$ cat config.mk
export PLATFORM = asap7
export DESIGN_NAME = fifo_ctrl_fsm_flat
export DESIGN_NICKNAME = d
export VERILOG_FILES = /design/src/rtl/fifo_ctrl_fsm_if.sv /design/src/rtl/fifo_ctrl_fsm.sv /design/src/flat_wrapper.sv
export SDC_FILE = /design/constraint.sdc
export NUM_CORES = 1
export LEC_CHECK = 0
export CAP_MARGIN = 10
export CELL_PAD_IN_SITES_DETAIL_PLACEMENT = 0
export CELL_PAD_IN_SITES_GLOBAL_PLACEMENT = 1
export CORE_ASPECT_RATIO = 1.25
export CORE_UTILIZATION = 47
export CORNER = BC
export CTS_CLUSTER_SIZE = 25
export DETAILED_ROUTE_END_ITERATION = 10
export DONT_BUFFER_PORTS = 1
export GPL_ROUTABILITY_DRIVEN = 1
export PLACE_DENSITY_LB_ADDON = 0.1
export SYNTH_ARGS = -nofsm -noshare
export SYNTH_HDL_FRONTEND = slang
export SYNTH_SLANG_ARGS = --single-unit
$ cat constraint.sdc
# times in ps, capacitances in fF
create_clock -name clk -period 230 [get_ports clk]
set_input_delay 46 -clock clk [delete_from_list [all_inputs] [get_ports clk]]
set_output_delay 46 -clock clk [all_outputs]
set_load 1 [all_outputs]
$ cat src/rtl/fifo_ctrl_fsm_if.sv
// Handshake/config bundle between the FIFO bank, config block and the FIFO control FSM.
// Ports: slave = FSM side (takes config/status, drives state/thresholds/error info); master = driver side.
interface fifo_ctrl_fsm_if #(
    parameter int NUM_FIFOS = 5,
    parameter int THR_W     = 4,
    parameter int CNT_W     = 4
);
    logic                 init;
    logic                 err_clr;
    logic [THR_W-1:0]     thr_mf;
    logic [THR_W-1:0]     thr_vc;
    logic [THR_W-1:0]     thr_d;
    logic [NUM_FIFOS-1:0] fifo_empty;
    logic [NUM_FIFOS-1:0] fifo_error;

    logic                 init_out;
    logic                 idle_out;
    logic                 active_out;
    logic                 error_out;
    logic [THR_W-1:0]     thr_mf_out;
    logic [THR_W-1:0]     thr_vc_out;
    logic [THR_W-1:0]     thr_d_out;
    logic [NUM_FIFOS-1:0] err_src;
    logic [CNT_W-1:0]     err_cnt;
    logic [2:0]           state;

    modport master (
        output init, err_clr, thr_mf, thr_vc, thr_d,
        output fifo_empty, fifo_error,
        input  init_out, idle_out, active_out, error_out,
        input  thr_mf_out, thr_vc_out, thr_d_out,
        input  err_src, err_cnt, state
    );

    modport slave (
        input  init, err_clr, thr_mf, thr_vc, thr_d,
        input  fifo_empty, fifo_error,
        output init_out, idle_out, active_out, error_out,
        output thr_mf_out, thr_vc_out, thr_d_out,
        output err_src, err_cnt, state
    );
endinterface

$ cat src/rtl/fifo_ctrl_fsm.sv
// Control FSM for a bank of FIFOs: RESET/INIT/IDLE/ACTIVE/ERROR sequencing, threshold capture,
// error-source latching, saturating error-event count. Ports: clk, reset (sync, high), bus (slave).
module fifo_ctrl_fsm #(
    parameter int NUM_FIFOS = 5,
    parameter int THR_W     = 4,
    parameter int IDLE_DLY  = 4,
    parameter int CNT_W     = 4
) (
    input  logic            clk,
    input  logic            reset,
    fifo_ctrl_fsm_if.slave  bus
);

    localparam int EC_W = $clog2(IDLE_DLY + 1);
    localparam logic [EC_W-1:0]  DLY     = EC_W'(IDLE_DLY);
    localparam logic [CNT_W-1:0] CNT_MAX = '1;

    typedef enum logic [2:0] {
        S_RESET  = 3'd0,
        S_INIT   = 3'd1,
        S_IDLE   = 3'd2,
        S_ACTIVE = 3'd3,
        S_ERROR  = 3'd4
    } state_e;

    state_e               state_q, state_d;
    logic [THR_W-1:0]     mf_q, mf_d;
    logic [THR_W-1:0]     vc_q, vc_d;
    logic [THR_W-1:0]     dd_q, dd_d;
    logic [NUM_FIFOS-1:0] src_q, src_d;
    logic [CNT_W-1:0]     cnt_q, cnt_d;
    logic [EC_W-1:0]      ecnt_q, ecnt_d;

    logic all_empty;
    logic any_err;

    assign all_empty = &bus.fifo_empty;
    assign any_err   = |bus.fifo_error;

    always_ff @(posedge clk) begin
        if (reset) begin
            state_q <= S_RESET;
            mf_q    <= '0;
            vc_q    <= '0;
            dd_q    <= '0;
            src_q   <= '0;
            cnt_q   <= '0;
            ecnt_q  <= '0;
        end else begin
            state_q <= state_d;
            mf_q    <= mf_d;
            vc_q    <= vc_d;
            dd_q    <= dd_d;
            src_q   <= src_d;
            cnt_q   <= cnt_d;
            ecnt_q  <= ecnt_d;
        end
    end

    always_comb begin
        state_d = state_q;
        mf_d    = mf_q;
        vc_d    = vc_q;
        dd_d    = dd_q;
        src_d   = src_q;
        cnt_d   = cnt_q;
        // Empty-run counter only lives inside ACTIVE, so ACTIVE is always entered at zero.
        ecnt_d  = '0;

        case (state_q)
            S_RESET: state_d = S_INIT;

            S_INIT: begin
                mf_d    = bus.thr_mf;
                vc_d    = bus.thr_vc;
                dd_d    = bus.thr_d;
                src_d   = '0;
                state_d = S_IDLE;
            end

            S_IDLE: begin
                if (bus.init)        state_d = S_INIT;
                else if (any_err)    state_d = S_ERROR;
                else if (!all_empty) state_d = S_ACTIVE;
            end

            S_ACTIVE: begin
                if (bus.init)        state_d = S_INIT;
                else if (any_err)    state_d = S_ERROR;
                else if (!all_empty) ecnt_d  = '0;
                else if (ecnt_q + 1'b1 == DLY)
                    state_d = S_IDLE;
                else
                    ecnt_d = ecnt_q + 1'b1;
            end

            S_ERROR: begin
                // init is deliberately ignored here; only err_clr leaves ERROR.
                src_d = src_q | bus.fifo_error;
                if (bus.err_clr && !any_err)
                    state_d = S_INIT;
            end

            default: state_d = S_RESET;
        endcase

        // Entry into ERROR: restart the source capture with the triggering flags.
        if (state_d == S_ERROR && state_q != S_ERROR) begin
            src_d = bus.fifo_error;
            if (cnt_q != CNT_MAX)
                cnt_d = cnt_q + 1'b1;
        end

        if (state_d == S_INIT)
            src_d = '0;
    end

    assign bus.init_out   = (state_q == S_INIT);
    assign bus.idle_out   = (state_q == S_IDLE);
    assign bus.active_out = (state_q == S_ACTIVE);
    assign bus.error_out  = (state_q == S_ERROR);
    assign bus.thr_mf_out = mf_q;
    assign bus.thr_vc_out = vc_q;
    assign bus.thr_d_out  = dd_q;
    assign bus.err_src    = src_q;
    assign bus.err_cnt    = cnt_q;
    assign bus.state      = state_q;

endmodule

$ cat src/flat_wrapper.sv
// flat-port wrapper written by rule: the top's interface ports become plain ports
module fifo_ctrl_fsm_flat 
#(
    parameter int NUM_FIFOS = 5,
    parameter int THR_W     = 4,
    parameter int IDLE_DLY  = 4,
    parameter int CNT_W     = 4
)
  (clk, reset, bus_init, bus_err_clr, bus_thr_mf, bus_thr_vc, bus_thr_d, bus_fifo_empty, bus_fifo_error, bus_init_out, bus_idle_out, bus_active_out, bus_error_out, bus_thr_mf_out, bus_thr_vc_out, bus_thr_d_out, bus_err_src, bus_err_cnt, bus_state);
  fifo_ctrl_fsm_if #(.NUM_FIFOS(NUM_FIFOS), .THR_W(THR_W), .CNT_W(CNT_W)) bus_i ();
  input  logic clk;
  input  logic reset;
  input wire logic [$bits(bus_i.init)-1:0] bus_init;
  input wire logic [$bits(bus_i.err_clr)-1:0] bus_err_clr;
  input wire logic [$bits(bus_i.thr_mf)-1:0] bus_thr_mf;
  input wire logic [$bits(bus_i.thr_vc)-1:0] bus_thr_vc;
  input wire logic [$bits(bus_i.thr_d)-1:0] bus_thr_d;
  input wire logic [$bits(bus_i.fifo_empty)-1:0] bus_fifo_empty;
  input wire logic [$bits(bus_i.fifo_error)-1:0] bus_fifo_error;
  output wire logic [$bits(bus_i.init_out)-1:0] bus_init_out;
  output wire logic [$bits(bus_i.idle_out)-1:0] bus_idle_out;
  output wire logic [$bits(bus_i.active_out)-1:0] bus_active_out;
  output wire logic [$bits(bus_i.error_out)-1:0] bus_error_out;
  output wire logic [$bits(bus_i.thr_mf_out)-1:0] bus_thr_mf_out;
  output wire logic [$bits(bus_i.thr_vc_out)-1:0] bus_thr_vc_out;
  output wire logic [$bits(bus_i.thr_d_out)-1:0] bus_thr_d_out;
  output wire logic [$bits(bus_i.err_src)-1:0] bus_err_src;
  output wire logic [$bits(bus_i.err_cnt)-1:0] bus_err_cnt;
  output wire logic [$bits(bus_i.state)-1:0] bus_state;
  assign bus_i.init = bus_init;
  assign bus_i.err_clr = bus_err_clr;
  assign bus_i.thr_mf = bus_thr_mf;
  assign bus_i.thr_vc = bus_thr_vc;
  assign bus_i.thr_d = bus_thr_d;
  assign bus_i.fifo_empty = bus_fifo_empty;
  assign bus_i.fifo_error = bus_fifo_error;
  assign bus_init_out = bus_i.init_out;
  assign bus_idle_out = bus_i.idle_out;
  assign bus_active_out = bus_i.active_out;
  assign bus_error_out = bus_i.error_out;
  assign bus_thr_mf_out = bus_i.thr_mf_out;
  assign bus_thr_vc_out = bus_i.thr_vc_out;
  assign bus_thr_d_out = bus_i.thr_d_out;
  assign bus_err_src = bus_i.err_src;
  assign bus_err_cnt = bus_i.err_cnt;
  assign bus_state = bus_i.state;
  fifo_ctrl_fsm #(.NUM_FIFOS(NUM_FIFOS), .THR_W(THR_W), .IDLE_DLY(IDLE_DLY), .CNT_W(CNT_W)) u_core (.clk(clk), .reset(reset), .bus(bus_i));
endmodule
## Word-level counts from Yosys, hierarchy flattened

Index checks and enable logic that the tools add are counted.

- Register bits: 27
- Input port bits: 26
- Output and inout port bits: 28

- Add/subtract/negate cells: 2
- Eq/ne operators: 9
- Mux-type cells: 11
- Bitwise operators: 3
- Reductions and logical operators: 10

Operators by type and width:

| operator | number |
|---|---|
| two-way mux 3 bit | 8 |
| case mux 3 bit (5 select lines) | 1 |
| case mux 5 bit (2 select lines) | 1 |
| OR reduction 10 bit | 1 |
| equality test 3 bit, second input constant | 3 |
| equality test 3 x 1 -> 1 bit, second input constant | 2 |
| equality test 3 x 2 -> 1 bit, second input constant | 2 |
| two-way mux 5 bit | 1 |
| bitwise OR 5 bit | 1 |
| AND reduction 5 bit | 1 |
| OR reduction 5 bit | 1 |
| adder 4 x 1 -> 4 bit, second input constant | 1 |
| inequality test 4 bit, second input constant | 1 |
| adder 3 x 1 -> 3 bit, second input constant | 1 |
| logical NOT 3 bit | 1 |
| inequality test 3 bit, second input constant | 1 |
| nonzero test 3 bit | 1 |
| logical AND 1 bit | 2 |
| inverter 1 bit | 2 |
| AND reduction 2 bit | 1 |
| OR reduction 2 bit | 1 |
| logical NOT 1 bit | 1 |

## Logic depth before layout (Yosys ltp)

Gate-level depths: netlist (run 1).

- Depth in word-level cells: 10
- Mapped depth: 7

## Worst setup path after synthesis (run 1)

OpenSTA, ideal clock, no wires.

- Path kind: input to register
- Start point: in bus_fifo_error[4]
- End point: reg u_core.src_q[0], in the netlist u_core.bus.err_src[0]
- Library setup time: 15.1 ps
- Arrival: 186.6 ps
- Data required time: 214.9 ps
- Setup slack: 28.2 ps
- Stages: 6
- Buffers on the path: 1
- Cells stage by stage: OR5x1 -> BUFx3 -> OR2x2 -> AOI211x1 -> OA31x2 -> OA31x2

- Cells in the longest elaborated chain, start to end: 8
- Elaborated cells on any way between the ends: 15
- Those cells by class: 2 x eq/ne; 7 x mux; 6 x reduce/logical

Ends and longest elaborated chain:

| element | RTL line | RTL |
|---|---|---|
| start: declaration | flat_wrapper.sv:19 | `input wire logic [$bits(bus_i.fifo_error)-1:0] bus_fifo_error;` |
| OR reduction 5 bit (*) | fifo_ctrl_fsm.sv:38 | `assign any_err = \|bus.fifo_error;` |
| logical NOT 1 bit | fifo_ctrl_fsm.sv:100 | `if (bus.err_clr && !any_err)` |
| logical AND 1 bit | fifo_ctrl_fsm.sv:100 |  |
| two-way mux 3 bit | fifo_ctrl_fsm.sv:100 |  |
| case mux 3 bit (5 select lines) (*) | fifo_ctrl_fsm.sv:70 | `case (state_q)` |
| equality test 3 bit | fifo_ctrl_fsm.sv:108 | `if (state_d == S_ERROR && state_q != S_ERROR) begin` |
| logical AND 1 bit | fifo_ctrl_fsm.sv:108 |  |
| nonzero test 3 bit (no line) or two-way mux 5 bit (tied branches) | -- |  |
| end signal: assignment | fifo_ctrl_fsm.sv:54 | `src_q <= src_d;` |
| end: declaration | fifo_ctrl_fsm.sv:30 | `logic [NUM_FIFOS-1:0] src_q, src_d;` |

Every way passes the cells marked *; elsewhere a longest branch is shown, timed or not.
A chain may end at the register's enable or synchronous reset.

## Worst setup path in the final report (run 1)

- Start point: reg u_core.state_q[2], in the netlist u_core.bus.state[2]
- End point: out bus_init_out

- Cells in the longest elaborated chain, start to end: 1

Ends and longest elaborated chain:

| element | RTL line | RTL |
|---|---|---|
| start: declaration | fifo_ctrl_fsm.sv:26 | `state_e state_q, state_d;` |
| start signal: assignment | fifo_ctrl_fsm.sv:50 | `state_q <= state_d;` |
| equality test 3 x 1 -> 1 bit | fifo_ctrl_fsm.sv:118 | `assign bus.init_out = (state_q == S_INIT);` |
| end: declaration | flat_wrapper.sv:20 | `output wire logic [$bits(bus_i.init_out)-1:0] bus_init_out;` |

No other way between the ends.

==> flow_summary.yaml, run 1 <==
status:
  run_status: "completed"
logic_synthesis:
  ys_seq_elements: 27
  syn_inst: 169
  synth_cell_type_count: 28
  ys_seq_area_share_pct: 36.1
  yosys.area.top_type_share_pct: 36.1
  syn-num-nets: 195
  syn_area_um2: 21.8
  yosysTopAreaCell: "DFFHQNx1"
  netlist_top_cells_area: "DFFHQNx1 (36%), OA31x2 (10%), OA211x2 (8.0%)"
  yosys_warnings: 1
  avgSynthCellArea_um2: 0.129
sta:
  max_freq_mhz: 4620
  rsz0062_at_grt: "false"
  finClkSkew_ps: 3.25
  setup_viol: 0
  fin_hold_ws_ps: 12.2
  fin_crit_sh_pct: 94.0
  maxSlewViolCount: 0
  hold_violations: 0
  layout_min_cycle_time_ps: 216
  fin_setup_tns_ps: 0
  slew_headroom_pct: 77.0
  tightest_slew_ps: 73.6
critical_path:
  cp-start-kind: "flip-flop"
  critPathKind: "reg2out"
  cp_max_fo: 13
  critPathArrivalTime_ps: 170
  crit_path_end_kind: "primary output"
  crit_required_ps: 184
  reg2regPathDepth: 5
power_and_ir_drop:
  power_mw: 0.447
  power.density_nw_per_um2: 18800
  total_leakage_power_nw: 14.6
  ir_drop_uv: 4580
finish:
  final_layout_size_suffix_gt1_share_pct: 45.0
  syn_to_final_growth_pct: 9.17
  insertedDiodeCount: 0
  nets: 196
  final_area_um2: 23.8
detailed_routing:
  routed_via_density: 6.49
  antenna_left: 0
  routed_wl_um: 407
  post_drt_wl_per_cell_um: 1.83
  via_count: 1447
  drtPass1Iterations: 2
  drc: 0
  first_iter_violations: 13
grt:
  first_global_vias: 1484
  grt_usage_pct: 6.50
  grt_max_degree: 18
  grt-ovfl-total: 0
  grt_pass1_wl_um: 640
clock_tree:
  numCtsBuffers: 3
  htree_levels: 1
  cts_sinks: 27
  postCtsSetupBuffers: 0
  clk_pin_slew_ps: 36
  clock_latency_ps: 38
  clockRootBuffer: "BUFx2"
  cts_max_path_buffers: 2
  cts_tree: "built"
floorplanning:
  die_area_um2: 77.7
  io_pins: 54
  row_count: 27
  start_util_pct: 49.4
  chipWidth_um: 8.09
  coreArea_um2: 44.1
  die_h_um: 9.61
hold_path:
  hold_path.class: "in2reg"
  hold_path_depth: 2
place:
  dp_hpwl_um: 330
  port_buffers: 0
  place_area_um2: 23.0
  gp_congestion: 0.499
job:
  cap_violations: 0
## timing repair
action,4_1_cts,5_1_grt
endpoints found under the setup margin,1,1
hold buffers,1,0
endpoints found under the hold margin,3,0
resized for setup,2,2
## registers in the layout, indices dropped and copies added, names as in the netlist
name and cells:
u_core.bus.err_cnt 4, u_core.bus.state 3, u_core.bus.thr_vc_out 4, u_core.bus.thr_d_out 4, u_core.bus.err_src 5, u_core.ecnt_q 3
u_core.bus.thr_mf_out 4
## cells in the mapped netlist
master and instances:
NAND2x1 7, AO21x1 4, XOR2x2 1, AOI21x1 3, OA31x2 10, OR5x1 2
AND5x1 1, OR4x1 1, DFFHQNx1 27, AO31x2 3, INVx1 28, OA211x2 15
AO221x1 1, AND2x2 8, OR2x2 15, BUFx2 5, OA22x2 1, BUFx3 3
AND3x1 7, AND4x1 4, INVx2 4, NOR2x1 3, OR3x1 5, OA21x2 5
OAI21x1 2, INVx4 1, AOI211x1 1, AND4x2 2
## area by class of cell
type | count | area [µm²]
Sequential cell | 27 | 7.89
Fill cell | 265 | 20.3
Multi-Input combinational cell | 101 | 11.8
Clock buffer | 4 | 0.656
Timing Repair Buffer | 4 | 0.335
Inverter | 33 | 1.57
Tap cell | 54 | 1.57
## logic make-up (layout without fill, tap and decap cells)
| group | count (synthesis) | count (layout) | share of synthesized area, % |
|---|---|---|---|
| compound gates | 45 | 45 | 30.1 |
| simple gates | 55 | 55 | 23.1 |
| flops | 27 | 27 | 36.1 |
| buf+inv | 41 | 41 | 9.97 |
| xor+xnor | 1 | 1 | 0.736 |
## worst max-delay path: stages (launching register included)
cell	delay, ps
DFFHQNx1	54
INVx2	19
OR3x2	38
INVx3	18
## path summary, 6_finish.rpt
kind / startpoint / to / slack (ps)
worst max-delay path: u_core.bus.state[2]$_SDFF_PP0_ / bus_init_out / 14
worst min-delay path: reset / u_core.bus.err_cnt[3]$_SDFFE_PP0P_ / 12
worst max register to register: u_core.bus.state[0]$_SDFF_PP0_ / u_core.bus.err_src[4]$_SDFFE_PP0P_ / 28
worst min register to register: u_core.bus.err_cnt[3]$_SDFFE_PP0P_ / u_core.bus.err_cnt[3]$_SDFFE_PP0P_ / 38
## stage by stage
step	setup slack [ps]	util, %	std cells
6_report	13.8	53.9	223
3_5_place_dp	18.1	52.1	218
3_3_place_gp	20.2	52.1	218
2_1_floorplan	28.2	-	169
5_1_grt	6.41	53.9	223
4_1_cts	0.666	53.9	223
## cell usage in the layout, fill, tap and decap left out, types with 2 or more instances in the layout
| cell type | synthesis | routed |
|---|---|---|
| AND3x1 | 7 | 7 |
| INVx1 | 28 | 27 |
| AO21x1 | 4 | 4 |
| OA21x2 | 5 | 5 |
| OA211x2 | 15 | 15 |
| INVx2 | 4 | 4 |
| AND2x2 | 8 | 8 |
| AND4x2 | 2 | 2 |
| AND4x1 | 4 | 4 |
| OR5x1 | 2 | 2 |
| BUFx2 | 5 | 4 |
| OR3x1 | 5 | 4 |
| OA31x2 | 10 | 10 |
| OR2x2 | 15 | 15 |
| AO31x2 | 3 | 3 |
| AOI21x1 | 3 | 3 |
| DFFHQNx1 | 27 | 26 |
| NOR2x1 | 3 | 3 |
| OAI21x1 | 2 | 2 |
| BUFx3 | 3 | 3 |
| NAND2x1 | 7 | 7 |
## power breakdown
group          leakage [nW]  switching [mW]  total [mW]  internal, mW
clock network         0.587          0.0582       0.134        0.0762
logic                  9.61          0.0581       0.102        0.0438
registers              4.45         0.00913       0.211         0.201
total                  14.6           0.125       0.447         0.321
## routing by layer
layer | routed length (µm) | global-route usage, % | vias up
M7 | 0 | 0 | -
M6 | 0 | 0 | 0
M5 | 48 | 4.10 | 0
M4 | 38 | 2.64 | 42
M3 | 188 | 14.0 | 94
M2 | 132 | 11.1 | 734
M1 | - | - | 577
Note: power is estimated with default switching activity, not from simulation.
==> run 2, diff against run 1 <==
==> config.mk (replaced) <==
export PLATFORM = asap7
export DESIGN_NAME = fifo_ctrl_fsm_flat
export DESIGN_NICKNAME = d
export VERILOG_FILES = /design/src/rtl/fifo_ctrl_fsm_if.sv /design/src/rtl/fifo_ctrl_fsm.sv /design/src/flat_wrapper.sv
export SDC_FILE = /design/constraint.sdc
export NUM_CORES = 1
export LEC_CHECK = 0
export CAP_MARGIN = 10
export CORE_ASPECT_RATIO = 1.25
export CORE_UTILIZATION = 60
export CORNER = BC
export CTS_CLUSTER_SIZE = 25
export DETAILED_ROUTE_END_ITERATION = 10
export DONT_BUFFER_PORTS = 1
export GPL_ROUTABILITY_DRIVEN = 0
export PLACE_DENSITY = 0.78
export SYNTH_ARGS = -nofsm -noshare
export SYNTH_HDL_FRONTEND = slang
export SYNTH_SLANG_ARGS = --single-unit
==> run 2 against run 1 <==
Compared with the run above:
- power shrank 0.17%
- combinational power is essentially flat
- sequential share of layout area grew 0.27 points
- clock-buffer cell count is the same
- maximum frequency shrank 3.0%
- via count grew 2.5%
- global-route usage grew 1.4 points
- cell area shrank 0.80%
- clock skew shrank 0.096 ps
- critical path type unchanged
- largest cell class unchanged
- largest power group unchanged
==> flow_summary.yaml, run 2 (synthesis results as in run 1) <==
sta:
  rsz0062_at_grt: "false"
  fin_setup_tns_ps: 0
  slew_headroom_pct: 77.4
  tightest_slew_ps: 72.2
  fin_ws_ps: 7.09
  layout_min_cycle_time_ps: 223
  maxSlewViolCount: 0
  fin_crit_sh_pct: 96.9
  setup_viol: 0
  finClkSkew_ps: 3.15
  hold_violations: 0
  max_freq_mhz: 4490
finish:
  largest_reg_flops: 5
  mostFrequentLayoutCell: "INVx1"
  fill_cells: 176
  multiInputGateArea_um2: 11.7
  seqCellArea_um2: 7.89
  syn_to_final_growth_pct: 8.30
  final_layout_size_suffix_gt1_share_pct: 44.4
  utilization_pct: 68.1
  final_cell_mix: "INVx1 (27), DFFHQNx1 (26), OR2x2 (15), OA211x2 (15), OA31x2 (10)"
  insertedDiodeCount: 0
  nets: 196
  final_area_um2: 23.6
place:
  dp_hpwl_um: 333
  pre_cts_slack_ps: 17.7
  place_area_um2: 22.8
  port_buffers: 0
clock_tree:
  htree_levels: 1
  cts_tree: "built"
  clock_latency_ps: 38
  cts_sinks: 27
  clockRootBuffer: "BUFx2"
  clk_pin_slew_ps: 35
  postCtsSetupBuffers: 0
  cts_max_path_buffers: 2
  numCtsBuffers: 3
critical_path:
  critPathArrivalTime_ps: 177
  cp_max_fo: 13
  critPathKind: "reg2out"
  crit_path_end_kind: "primary output"
  cp-start-kind: "flip-flop"
  crit_required_ps: 184
grt:
  first_global_vias: 1494
  grt-ovfl-total: 0
  grt_max_degree: 18
  grt_pass1_wl_um: 651
  grt_usage_pct: 7.91
power_and_ir_drop:
  comb_power_share_pct: 22.9
  power.switching_mw: 0.125
  total_leakage_power_nw: 14.6
  p_clk_share_pct: 29.8
  power_mw: 0.446
  ir_drop_uv: 9340
  seqPwrFrac_pct: 47.3
  power.density_nw_per_um2: 18900
  switching_share_pct: 28.0
  p_int_mw: 0.321
detailed_routing:
  antenna_left: 0
  via_count: 1483
  routed_via_density: 6.83
  drc: 0
  routed_wl_um: 404
  drtPass1Iterations: 2
  post_drt_wl_per_cell_um: 1.86
  first_iter_violations: 42
hold_path:
  hold_path.class: "in2reg"
floorplanning:
  die_area_um2: 64.6
  io_pins: 54
  chipWidth_um: 7.39
  die_h_um: 8.74
  row_count: 24
  coreArea_um2: 34.6
  start_util_pct: 62.9
status:
  run_status: "completed"
job:
  cap_violations: 0
-- run 2: power by group through the flow --
stage	Combinational (mW)	Clock, mW	Sequential (mW)
floorplan	0.0970	0	0.212
global placement	0.0984	0	0.217
detailed placement	0.101	0	0.217
CTS	0.102	0.134	0.211
global route	0.107	0.138	0.212
finish	0.102	0.133	0.211
-- run 2: area by class of cell --
type                       instances  area share, %
inverter                          33           6.67
clock buffer                       4           2.78
multi-input combinational        101           49.8
sequential                        27           33.4
tap                               48           5.93
timing repair buffer               4           1.42
-- run 2: worst paths after layout --
| path | from | end | slack [ps] | cells past startpoint |
|---|---|---|---|---|
| setup / recovery | u_core.bus.state[1]$_SDFF_PP0_ | bus_init_out | 7 | 3 |
| hold / removal | reset | u_core.bus.state[0]$_SDFF_PP0_ | 14 | 2 |
| setup reg to reg | u_core.bus.state[0]$_SDFF_PP0_ | u_core.bus.err_src[1]$_SDFFE_PP0P_ | 27 | 5 |
| hold reg to reg | u_core.bus.err_cnt[3]$_SDFFE_PP0P_ | u_core.bus.err_cnt[3]$_SDFFE_PP0P_ | 39 | 1 |
-- run 2: worst max-delay path, stage by stage (launching register included) --
cell	delay (ps)
DFFHQNx2	58
INVx2	13
OR3x1	41
INVx3	23
-- run 2: per-stage QoR --
stage	instances	hold slack (ps)
floorplan	169	35.0
finish	217	13.6
CTS	217	13.6
global route	217	12.3
global placement	212	35.9
detailed placement	212	37.1
-- run 2: what timing repair did --
action | CTS | global route
resized for setup | 2 | 1
hold buffers | 1 | 0
endpoints found under the hold margin | 3 | 0
endpoints found under the setup margin | 1 | 1
cloned | 0 | 0
-- run 2: routing by layer --
layer  wire length [µm]  GRT usage (%)  part of all wire [%]
M7                    0              0                     0
M6                    0              0                     0
M5                   49           4.42                    12
M4                   45           3.71                    11
M3                  191           15.9                    47
M2                  116           14.5                    29
==> run 3, diff against run 2 <==
--- a/config.mk
+++ b/config.mk
@@ -6,14 +6,16 @@
 export NUM_CORES = 1
 export LEC_CHECK = 0
 export CAP_MARGIN = 10
+export CELL_PAD_IN_SITES_DETAIL_PLACEMENT = 1
+export CELL_PAD_IN_SITES_GLOBAL_PLACEMENT = 1
 export CORE_ASPECT_RATIO = 1.25
-export CORE_UTILIZATION = 60
+export CORE_UTILIZATION = 47
 export CORNER = BC
 export CTS_CLUSTER_SIZE = 25
 export DETAILED_ROUTE_END_ITERATION = 10
 export DONT_BUFFER_PORTS = 1
 export GPL_ROUTABILITY_DRIVEN = 0
-export PLACE_DENSITY = 0.78
+export PLACE_DENSITY_LB_ADDON = 0.1
 export SYNTH_ARGS = -nofsm -noshare
 export SYNTH_HDL_FRONTEND = slang
 export SYNTH_SLANG_ARGS = --single-unit
==> run 3 against run 2 <==
Compared with the run above:
- combinational power hardly changed
- maximum frequency is 2.2% higher
- worst setup slack better by 4.7 ps
- wire length is 6.4% higher
- critical path type unchanged
- power is 0.31% higher
- register-to-register slack hardly changed
- largest cell class unchanged
- clock-buffer cell count stayed put
- sequential power hardly changed
- die area is 20% higher
==> flow_summary.yaml, run 3 (synthesis results as in run 1) <==
grt:
  grt_usage_pct: 6.79
  grt_util_m4_pct: 2.53
  grt_max_degree: 18
  m3_usage_pct: 14.9
  grtUsagem2_pct: 11.2
  grt_pass1_wl_um: 666
  grt.busiest_layer: "M3"
  grt-ovfl-total: 0
  first_global_vias: 1544
power_and_ir_drop:
  switching_share_pct: 28.2
  p_clk_share_pct: 30.0
  power_mw: 0.447
  power.switching_mw: 0.126
  ir_drop_uv: 4760
  comb_power_share_pct: 22.9
  total_leakage_power_nw: 14.6
  p_int_mw: 0.321
  power.density_nw_per_um2: 18800
  seqPwrFrac_pct: 47.1
finish:
  final_cell_mix: "INVx1 (27), DFFHQNx1 (26), OR2x2 (15), OA211x2 (15), OA31x2 (10)"
  final_layout_size_suffix_gt1_share_pct: 45.0
  mostFrequentLayoutCell: "INVx1"
  fill_cells: 300
  final_cells: 223
  syn_to_final_growth_pct: 9.17
  nets: 196
  largest_reg_flops: 5
  insertedDiodeCount: 0
floorplanning:
  io_pins: 54
  chipWidth_um: 8.09
  start_util_pct: 49.4
  row_count: 27
  die_area_um2: 77.7
  die_h_um: 9.61
  coreArea_um2: 44.1
hold_path:
  min_to: "u_core.bus.err_cnt[3]$_SDFFE_PP0P_"
  hp-start: "reset"
  hold_path_depth: 2
  hold_path.class: "in2reg"
critical_path:
  critPathArrivalTime_ps: 172
  cp_max_fo: 13
  r2r-start: "u_core.bus.state[0]$_SDFF_PP0_"
  r2r-end: "u_core.bus.err_src[4]$_SDFFE_PP0P_"
  crit_required_ps: 184
  reg2regPathDepth: 5
  ff2ff_setup_slack_ps: 27
  crit_path_end_kind: "primary output"
  cp-start-kind: "flip-flop"
  critPathKind: "reg2out"
clock_tree:
  clk_pin_slew_ps: 37
  cts_sinks: 27
  cts_tree: "built"
  htree_levels: 1
  numCtsBuffers: 3
  clockRootBuffer: "BUFx2"
  postCtsSetupBuffers: 0
  clock_latency_ps: 39
  cts_max_path_buffers: 2
sta:
  fin_setup_tns_ps: 0
  tightest_slew_ps: 72.8
  rsz0062_at_grt: "false"
  max_freq_mhz: 4580
  finClkSkew_ps: 3.45
  fin_crit_sh_pct: 94.9
  hold_violations: 0
  maxSlewViolCount: 0
  slew_headroom_pct: 77.2
  setup_viol: 0
  fin_hold_ws_ps: 12.8
  layout_min_cycle_time_ps: 218
detailed_routing:
  post_drt_wl_per_cell_um: 1.93
  routed_wl_um: 430
  first_iter_violations: 16
  drtPass1Iterations: 3
  routed_via_density: 6.59
  via_count: 1469
  antenna_left: 0
  drc: 0
place:
  placed_cells: 218
  port_buffers: 0
  dp_hpwl_um: 351
status:
  run_status: "completed"
job:
  cap_violations: 0
run 3: layout make-up:
| cell class | instances | area, µm² | share of cell area (%) |
|---|---|---|---|
| Inverter | 33 | 1.57 | 6.62 |
| Sequential cell | 27 | 7.89 | 33.2 |
| Tap cell | 54 | 1.57 | 6.62 |
| Multi-Input combinational cell | 101 | 11.8 | 49.4 |
| Clock buffer | 4 | 0.656 | 2.76 |
| Timing Repair Buffer | 4 | 0.335 | 1.41 |
run 3: worst max-delay path, stage by stage (launching register included):
cell and delay (ps):
DFFHQNx1 55, INVx2 20, OR3x2 38, INVx3 19
run 3: worst max-delay path by stage:
stage,cells after the start,endpoint,startpoint
global route,3,bus_init_out,u_core.bus.state[2]$_SDFF_PP0_
CTS,3,bus_init_out,u_core.bus.state[2]$_SDFF_PP0_
floorplan,6,u_core.bus.err_src[0]$_SDFFE_PP0P_,bus_fifo_error[4]
finish,3,bus_init_out,u_core.bus.state[2]$_SDFF_PP0_
detailed placement,5,u_core.bus.err_src[3]$_SDFFE_PP0P_,bus_fifo_error[4]
global placement,5,u_core.bus.err_src[3]$_SDFFE_PP0P_,bus_fifo_error[4]
run 3: repair_timing:
action,in CTS,in global routing
endpoints found under the setup margin,1,1
pin swaps,0,0
endpoints found under the hold margin,3,0
hold buffers,1,0
gates resized for setup,3,1
run 3: power by group through the flow:
stage                     Clock (mW)  Sequential (mW)  Combinational, mW
after floorplan                    0            0.212             0.0970
after global routing           0.139            0.212              0.108
after global placement             0            0.217             0.0996
final                          0.134            0.211              0.102
after detailed placement           0            0.218              0.101
after CTS                      0.135            0.211              0.103
run 3: stage by stage:
stage / area, µm² / utilization [%] / setup WS, ps
after floorplan: 21.8 / - / 28.2
after global placement: 23.0 / 52.1 / 20.2
after detailed placement: 23.0 / 52.1 / 16.5
after CTS: 23.8 / 53.9 / 1.52
after global routing: 23.8 / 53.9 / 4.60
final: 23.8 / 53.9 / 11.8
run 3: metal layers:
layer  vias up  routed length, µm
M7           -                  0
M6           0                  0
M5           0                 52
M4          41                 35
M3          91                207
M2         760                134
M1         577                  -
